**config.mk**
```make
export PLATFORM = asap7
export DESIGN_NAME = mem_stage
export DESIGN_NICKNAME = d
export VERILOG_FILES = /design/src/rtl/mem_stage.sv
export SDC_FILE = /design/constraint.sdc
export NUM_CORES = 1
export LEC_CHECK = 0
export BUFFER_PORTS_ARGS = -buffer_cell BUFx2_ASAP7_75t_R
export CAP_MARGIN = 5
export CORE_ASPECT_RATIO = 1.4
export CORE_MARGIN = 1.5
export CORE_UTILIZATION = 56
export CORNER = BC
export DETAILED_ROUTE_END_ITERATION = 7
export PLACE_DENSITY = 0.82
export SLEW_MARGIN = 20
export SYNTH_ARGS = -nofsm -noshare
export SYNTH_HDL_FRONTEND = slang
export SYNTH_SLANG_ARGS = --single-unit
```
**constraint.sdc**
```tcl
# times in ps, capacitances in fF
create_clock -name clk_in -period 475 [get_ports clk_in]
set_clock_uncertainty 5 [all_clocks]
set_input_delay 71.25 -clock clk_in [delete_from_list [all_inputs] [get_ports clk_in]]
set_output_delay 71.25 -clock clk_in [all_outputs]
set_load 2 [all_outputs]
```
**src/rtl/mem_stage.sv**
```systemverilog
// Memory-access stage: byte-serial loads/stores over a single 8-bit RAM port,
// ALU pass-through for other ops, and an upstream stall during multi-cycle accesses.
module mem_stage #(
    parameter int unsigned ADDR_W   = 32,
    parameter logic [6:0]  LOAD_OP  = 7'b0000011,
    parameter logic [6:0]  STORE_OP = 7'b0100011
) (
    input  logic              clk_in,
    input  logic              rst_in,
    input  logic [6:0]        op_in,
    input  logic [2:0]        fun_in,
    input  logic [31:0]       res_in,
    input  logic [31:0]       imm_in,
    input  logic [4:0]        rd_in,
    input  logic              rec_in,
    input  logic              mem_gnt_in,
    input  logic [7:0]        mem_din_in,
    output logic [ADDR_W-1:0] mem_addr_out,
    output logic [7:0]        mem_dout_out,
    output logic              mem_wr_out,
    output logic              mem_req_out,
    output logic              stall_req_out,
    output logic [4:0]        rd_out,
    output logic [31:0]       wdata_out,
    output logic              we_out,
    output logic              rec_out
);

    typedef enum logic [1:0] {
        IDLE = 2'd0,
        BUSY = 2'd1,
        WAIT = 2'd2
    } state_t;

    state_t            state_q, state_d;
    logic [ADDR_W-1:0] addr_q,  addr_d;
    logic [31:0]       data_q,  data_d;
    logic [2:0]        fun_q,   fun_d;
    logic [1:0]        last_q,  last_d;
    logic [1:0]        k_q,     k_d;
    logic              load_q,  load_d;
    logic [4:0]        rd_q,    rd_d;
    logic [31:0]       buf_q,   buf_d;
    logic              cap_v_q, cap_v_d;
    logic [1:0]        cap_k_q, cap_k_d;
    logic [4:0]        rdo_q,   rdo_d;
    logic [31:0]       wdo_q,   wdo_d;
    logic              weo_q,   weo_d;
    logic              reco_q,  reco_d;

    logic is_load, is_store, load_ok, store_ok;

    function automatic logic [31:0] put_byte(input logic [31:0] w, input logic [1:0] lane,
                                             input logic [7:0] b);
        logic [31:0] r;
        r = w;
        case (lane)
            2'd0:    r[7:0]   = b;
            2'd1:    r[15:8]  = b;
            2'd2:    r[23:16] = b;
            default: r[31:24] = b;
        endcase
        return r;
    endfunction

    function automatic logic [7:0] get_byte(input logic [31:0] w, input logic [1:0] lane);
        logic [7:0] r;
        case (lane)
            2'd0:    r = w[7:0];
            2'd1:    r = w[15:8];
            2'd2:    r = w[23:16];
            default: r = w[31:24];
        endcase
        return r;
    endfunction

    function automatic logic [1:0] last_index(input logic [1:0] sz);
        logic [1:0] r;
        case (sz)
            2'b00:   r = 2'd0;
            2'b01:   r = 2'd1;
            default: r = 2'd3;
        endcase
        return r;
    endfunction

    function automatic logic [31:0] extend(input logic [31:0] w, input logic [2:0] f);
        logic [31:0] r;
        case (f)
            3'b000:  r = {{24{w[7]}}, w[7:0]};
            3'b001:  r = {{16{w[15]}}, w[15:0]};
            3'b100:  r = {24'd0, w[7:0]};
            3'b101:  r = {16'd0, w[15:0]};
            default: r = w;
        endcase
        return r;
    endfunction

    assign is_load  = (op_in == LOAD_OP);
    assign is_store = (op_in == STORE_OP);
    assign load_ok  = fun_in inside {3'b000, 3'b001, 3'b010, 3'b100, 3'b101};
    assign store_ok = fun_in inside {3'b000, 3'b001, 3'b010};

    always_comb begin
        state_d       = state_q;
        addr_d        = addr_q;
        data_d        = data_q;
        fun_d         = fun_q;
        last_d        = last_q;
        k_d           = k_q;
        load_d        = load_q;
        rd_d          = rd_q;
        buf_d         = buf_q;
        cap_v_d       = 1'b0;
        cap_k_d       = cap_k_q;
        rdo_d         = '0;
        wdo_d         = '0;
        weo_d         = 1'b0;
        reco_d        = 1'b0;
        mem_addr_out  = '0;
        mem_dout_out  = '0;
        mem_wr_out    = 1'b0;
        mem_req_out   = 1'b0;
        stall_req_out = 1'b0;

        // A byte issued under grant last cycle is on mem_din_in now, grant or not.
        if (cap_v_q) begin
            buf_d = put_byte(buf_q, cap_k_q, mem_din_in);
        end

        case (state_q)
            IDLE: begin
                if (rec_in) begin
                    if ((is_load && load_ok) || (is_store && store_ok)) begin
                        stall_req_out = 1'b1;
                        addr_d        = ADDR_W'(res_in);
                        data_d        = imm_in;
                        fun_d         = fun_in;
                        last_d        = last_index(fun_in[1:0]);
                        k_d           = 2'd0;
                        load_d        = is_load;
                        rd_d          = rd_in;
                        state_d       = BUSY;
                    end else if (is_load || is_store) begin
                        reco_d = 1'b1;
                    end else begin
                        rdo_d  = rd_in;
                        wdo_d  = res_in;
                        weo_d  = (rd_in != 5'd0);
                        reco_d = 1'b1;
                    end
                end
            end
            BUSY: begin
                mem_req_out   = 1'b1;
                mem_addr_out  = addr_q + ADDR_W'(k_q);
                stall_req_out = 1'b1;
                if (!load_q) begin
                    mem_wr_out   = 1'b1;
                    mem_dout_out = get_byte(data_q, k_q);
                end
                if (mem_gnt_in) begin
                    cap_v_d = load_q;
                    cap_k_d = k_q;
                    if (k_q == last_q) begin
                        if (load_q) begin
                            state_d = WAIT;
                        end else begin
                            // Store completes on this edge; let upstream advance with it.
                            stall_req_out = 1'b0;
                            reco_d        = 1'b1;
                            state_d       = IDLE;
                        end
                    end else begin
                        k_d = k_q + 2'd1;
                    end
                end
            end
            WAIT: begin
                wdo_d   = extend(buf_d, fun_q);
                rdo_d   = rd_q;
                weo_d   = (rd_q != 5'd0);
                reco_d  = 1'b1;
                state_d = IDLE;
            end
            default: state_d = IDLE;
        endcase

        if (rst_in) begin
            stall_req_out = 1'b0;
        end
    end

    always_ff @(posedge clk_in or posedge rst_in) begin
        if (rst_in) begin
            state_q <= IDLE;
            addr_q  <= '0;
            data_q  <= '0;
            fun_q   <= '0;
            last_q  <= '0;
            k_q     <= '0;
            load_q  <= 1'b0;
            rd_q    <= '0;
            buf_q   <= '0;
            cap_v_q <= 1'b0;
            cap_k_q <= '0;
            rdo_q   <= '0;
            wdo_q   <= '0;
            weo_q   <= 1'b0;
            reco_q  <= 1'b0;
        end else begin
            state_q <= state_d;
            addr_q  <= addr_d;
            data_q  <= data_d;
            fun_q   <= fun_d;
            last_q  <= last_d;
            k_q     <= k_d;
            load_q  <= load_d;
            rd_q    <= rd_d;
            buf_q   <= buf_d;
            cap_v_q <= cap_v_d;
            cap_k_q <= cap_k_d;
            rdo_q   <= rdo_d;
            wdo_q   <= wdo_d;
            weo_q   <= weo_d;
            reco_q  <= reco_d;
        end
    end

    assign rd_out    = rdo_q;
    assign wdata_out = wdo_q;
    assign we_out    = weo_q;
    assign rec_out   = reco_q;

endmodule
```
==> results of run 1 <==
power breakdown:
group / switching [mW] / total [mW] / internal (mW) / leakage (nW)
clock network: 0.181 / 0.468 / 0.287 / 4.82
logic: 0.235 / 0.455 / 0.220 / 49.2
registers: 0.0625 / 0.569 / 0.506 / 18.1
total: 0.478 / 1.49 / 1.01 / 72.1
layer usage:
| layer | part of all wire | vias to the layer above | global-route usage |
|---|---|---|---|
| M6 | 0 | 0 | 0 |
| M5 | 0.047 | 2 | 0.03673 |
| M7 | 0 | - | 0 |
| M1 | - | 3008 | - |
| M2 | 0.32 | 4476 | 0.1998 |
| M4 | 0.11 | 100 | 0.03423 |
| M3 | 0.52 | 634 | 0.2142 |
kinds of logic (layout without fill, tap and decap cells):
| family | count (synthesis) | count (layout) |
|---|---|---|
| adder cells (fa/ha/maj) | 1 | 1 |
| flip-flops | 152 | 152 |
| AND/OR/NAND/NOR | 233 | 233 |
| AO/OA/AOI/OAI | 215 | 215 |
| buffers and inverters | 137 | 293 |
| other | 1 | 152 |
| XOR/XNOR | 6 | 6 |
critical path: stages (launching register included):
cell	delay, ps
DFFASRHQNx1	72
FAx1	50
INVx1	19
OR5x1	60
OR5x1	57
OR4x1	32
AND2x4	15
BUFx2	14
layout by cell type (no fill, tap or decap), types with 3 or more instances in the layout:
| cell | synthesis | routed |
|---|---|---|
| AOI21x1 | 11 | 11 |
| INVx3 | 0 | 5 |
| NOR3x1 | 3 | 3 |
| BUFx10 | 0 | 16 |
| DFFASRHQNx1 | 152 | 152 |
| BUFx3 | 7 | 5 |
| INVx1 | 81 | 80 |
| AO32x1 | 22 | 22 |
| OR3x1 | 15 | 15 |
| AND3x1 | 29 | 29 |
| OA211x2 | 4 | 4 |
| AO221x1 | 25 | 25 |
| OR4x2 | 2 | 3 |
| BUFx2 | 48 | 175 |
| AND4x1 | 4 | 4 |
| XNOR2x2 | 3 | 3 |
| AND2x2 | 15 | 15 |
| XOR2x2 | 3 | 3 |
| OR2x2 | 6 | 6 |
| OR4x1 | 23 | 22 |
| OA21x2 | 99 | 99 |
| AO21x1 | 38 | 38 |
| BUFx8 | 0 | 5 |
| OR5x1 | 9 | 9 |
| NAND2x1 | 95 | 95 |
| NOR2x1 | 23 | 23 |
| TIEHIx1 | 1 | 152 |
| AND5x1 | 4 | 4 |
| OAI21x1 | 13 | 13 |
state kept, by name (all words and copies together) (netlist names), 2 cells and up:
| signal | cells |
|---|---|
| addr_q | 32 |
| buf_q | 32 |
| data_q | 32 |
| wdata_out | 32 |
| rd_out | 5 |
| rd_q | 5 |
| fun_q | 3 |
| cap_k_q | 2 |
| k_q | 2 |
| state_q | 2 |
worst paths after layout:
path | startpoint | slack [ps] | to | depth (start not counted)
max | k_q[1] | 14 | mem_addr_out[22] | 7
min | imm_in[11] | 16 | data_q[11] | 2
max reg2reg | state_q[1] | 140 | addr_q[3] | 6
min reg2reg | last_q[0] | 37 | last_q[0] | 1
max in group asynchronous | rst_in | 321 | data_q[30] | 3
min in group asynchronous | rst_in | 46 | data_q[10] | 2
layout make-up:
cell class              count  area share
flip-flops and latches    152      0.4225
tie cells                 152     0.04875
well taps                 122     0.02609
repair buffers            179     0.09728
clock inverters             5    0.002780
multi-input cells         455      0.3399
clock buffers              27     0.03613
inverters                  82     0.02662
per-stage QoR:
step                instances  utilization  instance area [um2]
finish                   1174       0.6970                136.4
global route             1174       0.6970                136.4
CTS                      1174       0.6970                136.4
detailed placement       1142       0.6699                131.1
global placement         1142       0.6699                131.1
floorplan                 896            -                118.3
==> impl_metrics.yaml, run 1 <==
final_layout:
  areaGrowthSynthToFinish_pct: 22.08
  fillers: 1015
  antennaDiodeCount: 0
  drive_gt1_frac: 0.3356
  nets: 1131
  multiInputGateArea_um2: 46.35
  seqCellArea_um2: 57.62
synth:
  yosys.area_share.simple: 0.1937
  synth_area_leaders: "DFFASRHQNx1 52%, OA21x2 9.0%, NAND2x1 7.4%"
  synth.ff_latch_count: 152
  ys.flop_type: "DFFASRHQNx1"
  synth_fa_ha_area_frac: 0.001827
  synth_top_area_frac: 0.5158
  ys_async_sr_fraction: 1.000
  yosysMostFrequentCell: "DFFASRHQNx1"
  synth_xor_area_frac: 0.008614
  synth_area_um2: 111.7
  synth_comb_area_leader: "compound AO/OA/AOI/OAI gates"
  yosysWarnings: 1
  synth_compound_gate_area_share: 0.2106
  synth_commonest_cells: "152 x DFFASRHQNx1, 99 x OA21x2, 95 x NAND2x1, 81 x INVx1, 48 x BUFx2"
  synth.distinct_cells: 35
  yosysTopAreaCell: "DFFASRHQNx1"
  syn_avg_cell_area_um2: 0.1499
  syn_inst: 745
  ys_seq_area_frac: 0.5158
placement:
  hpwl_mm: 1.851
  port_buffers: 172
  gp_congestion: 0.5463
  post-place-ws_ps: 82.66
floorplan:
  rows: 61
  ios: 173
  die_w_um: 14.94
  die_area_um2: 294.4
  start_util: 0.5709
  die_h_um: 19.71
  coreArea_um2: 195.7
routing:
  dr_wl_m4_um: 277
  wirelength_mm: 2.431
  drtPass1Iterations: 4
  wl_m3_mm: 1.253
  drt_iter0_drc: 265
  m2_length_um: 783
  wl_per_cell_um: 2.071
  ant_nets: 0
  drc: 0
  via_per_inst: 7.002
  vias: 8220
outcome:
  status: "completed"
sta:
  rsz0062_at_grt: "false"
  setup_ws_ps: 13.59
  tightestPinTransition_ps: 224.3
  setup_viol: 0
  holdWs_ps: 16.46
  final.setup.tns_ps: 0
  drv_slew: 0
  slew_headroom: 0.2990
  hold_viol_final: 0
  timing.fmax_ghz: 2.167
  period_share: 0.9714
  min_period_ps: 461.4
power_and_ir_drop:
  fin_total_pwr_mw: 1.491
  p_per_area_nw_per_um2: 10940
  irDropWorstVdd_mv: 3.721
  leakage_nw: 72.06
worst_setup_path:
  worst_ep_arrival_time_ps: 385
  cp.required_ps: 399
  worstSetupPathType: "flip-flop to output port"
  cp-start-kind: "flip-flop"
  path_max_fanout: 12
  cp-end-kind: "output port"
global_routing:
  grt_pass1_vias: 7377
  grt_pass1_wl_mm: 3.793
  gr-total-overflow: 0
  grt_max_degree: 91
  grt_use_total: 0.09926
run:
  drv_cap: 0
clocking:
  insertion_delay_ps: 63
  clk_pin_slew_ps: 13
  cts_buffers: 17
  post-cts-setup-buffer-count: 0
  cts_tree: "done"
  cts_hold_buf: 0
  htreeDepth: 4
  cts_resized: 0
  cts_root_buf: "BUFx4"
  clock-sinks: 152
  cts_buffer_depth: 2
worst_hold_path:
  hp-class: "primary input to flip-flop"
Note: power is estimated with default switching activity, not from simulation.
==> run 2: changes to the inputs <==
MAX_ROUTING_LAYER = M5   (was default)
REMOVE_ABC_BUFFERS = 1   (was default)
==> run 2 against run 1 <==
Register-to-register slack worse by 3 ps. Non-clock buffer count up 3. Via count down 2.0%. First-iteration DRC count down 2.6%. Global-route usage up 2.9 points.
==> impl_metrics.yaml, run 2 (synthesis gave the netlist of run 1 again) <==
outcome:
  status: "completed"
final_layout:
  antennaDiodeCount: 0
  areaGrowthSynthToFinish_pct: 22.32
  drive_gt1_frac: 0.3368
  design_area_um2: 136.6
  nets: 1134
  layout_commonest_cell: "BUFx2"
  layout_common_cells: "174 x BUFx2, 152 x DFFASRHQNx1, 152 x TIEHIx1, 99 x OA21x2, 95 x NAND2x1"
global_routing:
  grt_pass1_vias: 7370
  grt_use_total: 0.1283
  grt_pass1_wl_mm: 3.743
  grt_max_degree: 78
  gr-total-overflow: 0
routing:
  wirelength_mm: 2.391
  drc: 0
  drtPass1Iterations: 4
  wl_per_cell_um: 2.033
  vias: 8059
  ant_nets: 0
  drt_iter0_drc: 258
  via_per_inst: 6.853
worst_setup_path:
  worst_ep_arrival_time_ps: 380
  cp-start-kind: "flip-flop"
  cp_cell_sequence: "BUFx3 > OR2x2 > FAx1 > INVx1 > OR5x1 > OR5x1 > OR4x1 > AND2x4 > BUFx2"
  crit_top_cell: "OR5x1"
  worstSetupPathType: "flip-flop to output port"
  cp-end-kind: "output port"
  reg2reg_from: "state_q[1]"
  cp.required_ps: 399
  cp_slowest_cell: "OR5x1"
  startpoint: "k_q[0]"
  path_max_fanout: 17
  critical_path.max_stage_delay_ps: 62
floorplan:
  start_util: 0.5709
  rows: 61
  ios: 173
  die_w_um: 14.94
  coreArea_um2: 195.7
  die_h_um: 19.71
  die_area_um2: 294.4
sta:
  final.setup.tns_ps: 0
  tightestPinTransition_ps: 203.3
  drv_slew: 0
  timing.fmax_ghz: 2.193
  slew_headroom: 0.3648
  min_period_ps: 456.0
  hold_viol_final: 0
  setup_viol: 0
  period_share: 0.9601
  rsz0062_at_grt: "false"
power_and_ir_drop:
  swShare: 0.3193
  share_seq_of_total_power: 0.380
  leakage_nw: 72.49
  clkPwrFrac: 0.312
  combPwrFrac: 0.308
  irDropWorstVdd_mv: 3.318
  p_int_mw: 1.015
  p_per_area_nw_per_um2: 10920
  p_switching_mw: 0.4763
clocking:
  clock-sinks: 152
  insertion_delay_ps: 63
  htreeDepth: 4
  cts_root_buf: "BUFx4"
  cts_hold_buf: 0
  cts_tree: "done"
  clk_pin_slew_ps: 12
  cts_buffer_depth: 2
  cts_buffers: 17
placement:
  hpwl_mm: 1.833
  port_buffers: 172
  dpl_cell_area_um2: 131.2
  gp_congestion: 0.5920
worst_hold_path:
  hp-class: "primary input to flip-flop"
  hp-start: "imm_in[19]"
run:
  drv_cap: 0
-- run 2: changes by cell type in the layout (fill, tap and decap cells not counted), sizes merged --
cell / delta
BUF: +2
-- run 2: metrics by stage --
| step | hold WS [ps] | setup WS [ps] | util | power, mW | cells |
|---|---|---|---|---|---|
| 2_1_floorplan | 34.39 | -145.4 | - | 0.9449 | 841 |
| 3_3_place_gp | 35.84 | 82.72 | 0.6706 | 1.022 | 1143 |
| 3_5_place_dp | 36.56 | 81.77 | 0.6706 | 1.027 | 1143 |
| 4_1_cts | 14.86 | 13.48 | 0.6975 | 1.489 | 1174 |
| 5_1_grt | 12.50 | 2.820 | 0.6984 | 1.535 | 1176 |
| 6_report | 16.60 | 18.95 | 0.6984 | 1.492 | 1176 |
-- run 2: what timing repair did --
action                                  4_1_cts  5_1_grt
resized for setup                             0        0
endpoints found under the setup margin        0        2
setup buffers                                 0        2
-- run 2: final cells by class --
cell class | count | area [um2]
Multi-Input combinational cell | 455 | 46.35
Clock buffer | 26 | 4.855
Timing Repair Buffer | 182 | 13.59
Sequential cell | 152 | 57.62
Tap cell | 122 | 3.558
Inverter | 82 | 3.630
Tie cell | 152 | 6.648
Clock inverter | 5 | 0.3937
Fill cell | 1052 | 59.02
-- run 2: critical path: cells and delay by family, from the launching register on --
family                     cells  cell delay [ps]
and+or+nand+nor                5              192
buffers and inverters          3               56
DFF                            1               39
adders and majority gates      1               26
-- run 2: path summary, 6_finish.rpt --
| kind | endpoint | slack (ps) | cells after the start |
|---|---|---|---|
| worst max-delay path | mem_addr_out[22] | 19 | 9 |
| worst max register to register | addr_q[16] | 137 | 6 |
| worst min-delay path | data_q[19] | 17 | 2 |
| worst min register to register | last_q[0] | 37 | 1 |
| max in group asynchronous | last_q[0] | 343 | 3 |
| min in group asynchronous | wdata_out[7] | 19 | 2 |
-- run 2: per-layer routing --
metal  vias to the layer above  GRT usage  routed length, um
M7                           -          -                  0
M6                           0          -                  0
M5                           0    0.04635                146
M4                         106    0.03713                266
M3                         558     0.2071               1218
M2                        4382     0.1919                758
M1                        3013          -                  -
-- run 2: power by group through the flow --
stage	Clock, mW	Combinational, mW	Sequential, mW
2_1_floorplan	0	0.361	0.584
3_3_place_gp	0	0.445	0.577
3_5_place_dp	0	0.449	0.578
4_1_cts	0.469	0.450	0.570
5_1_grt	0.484	0.481	0.570
6_report	0.465	0.460	0.567
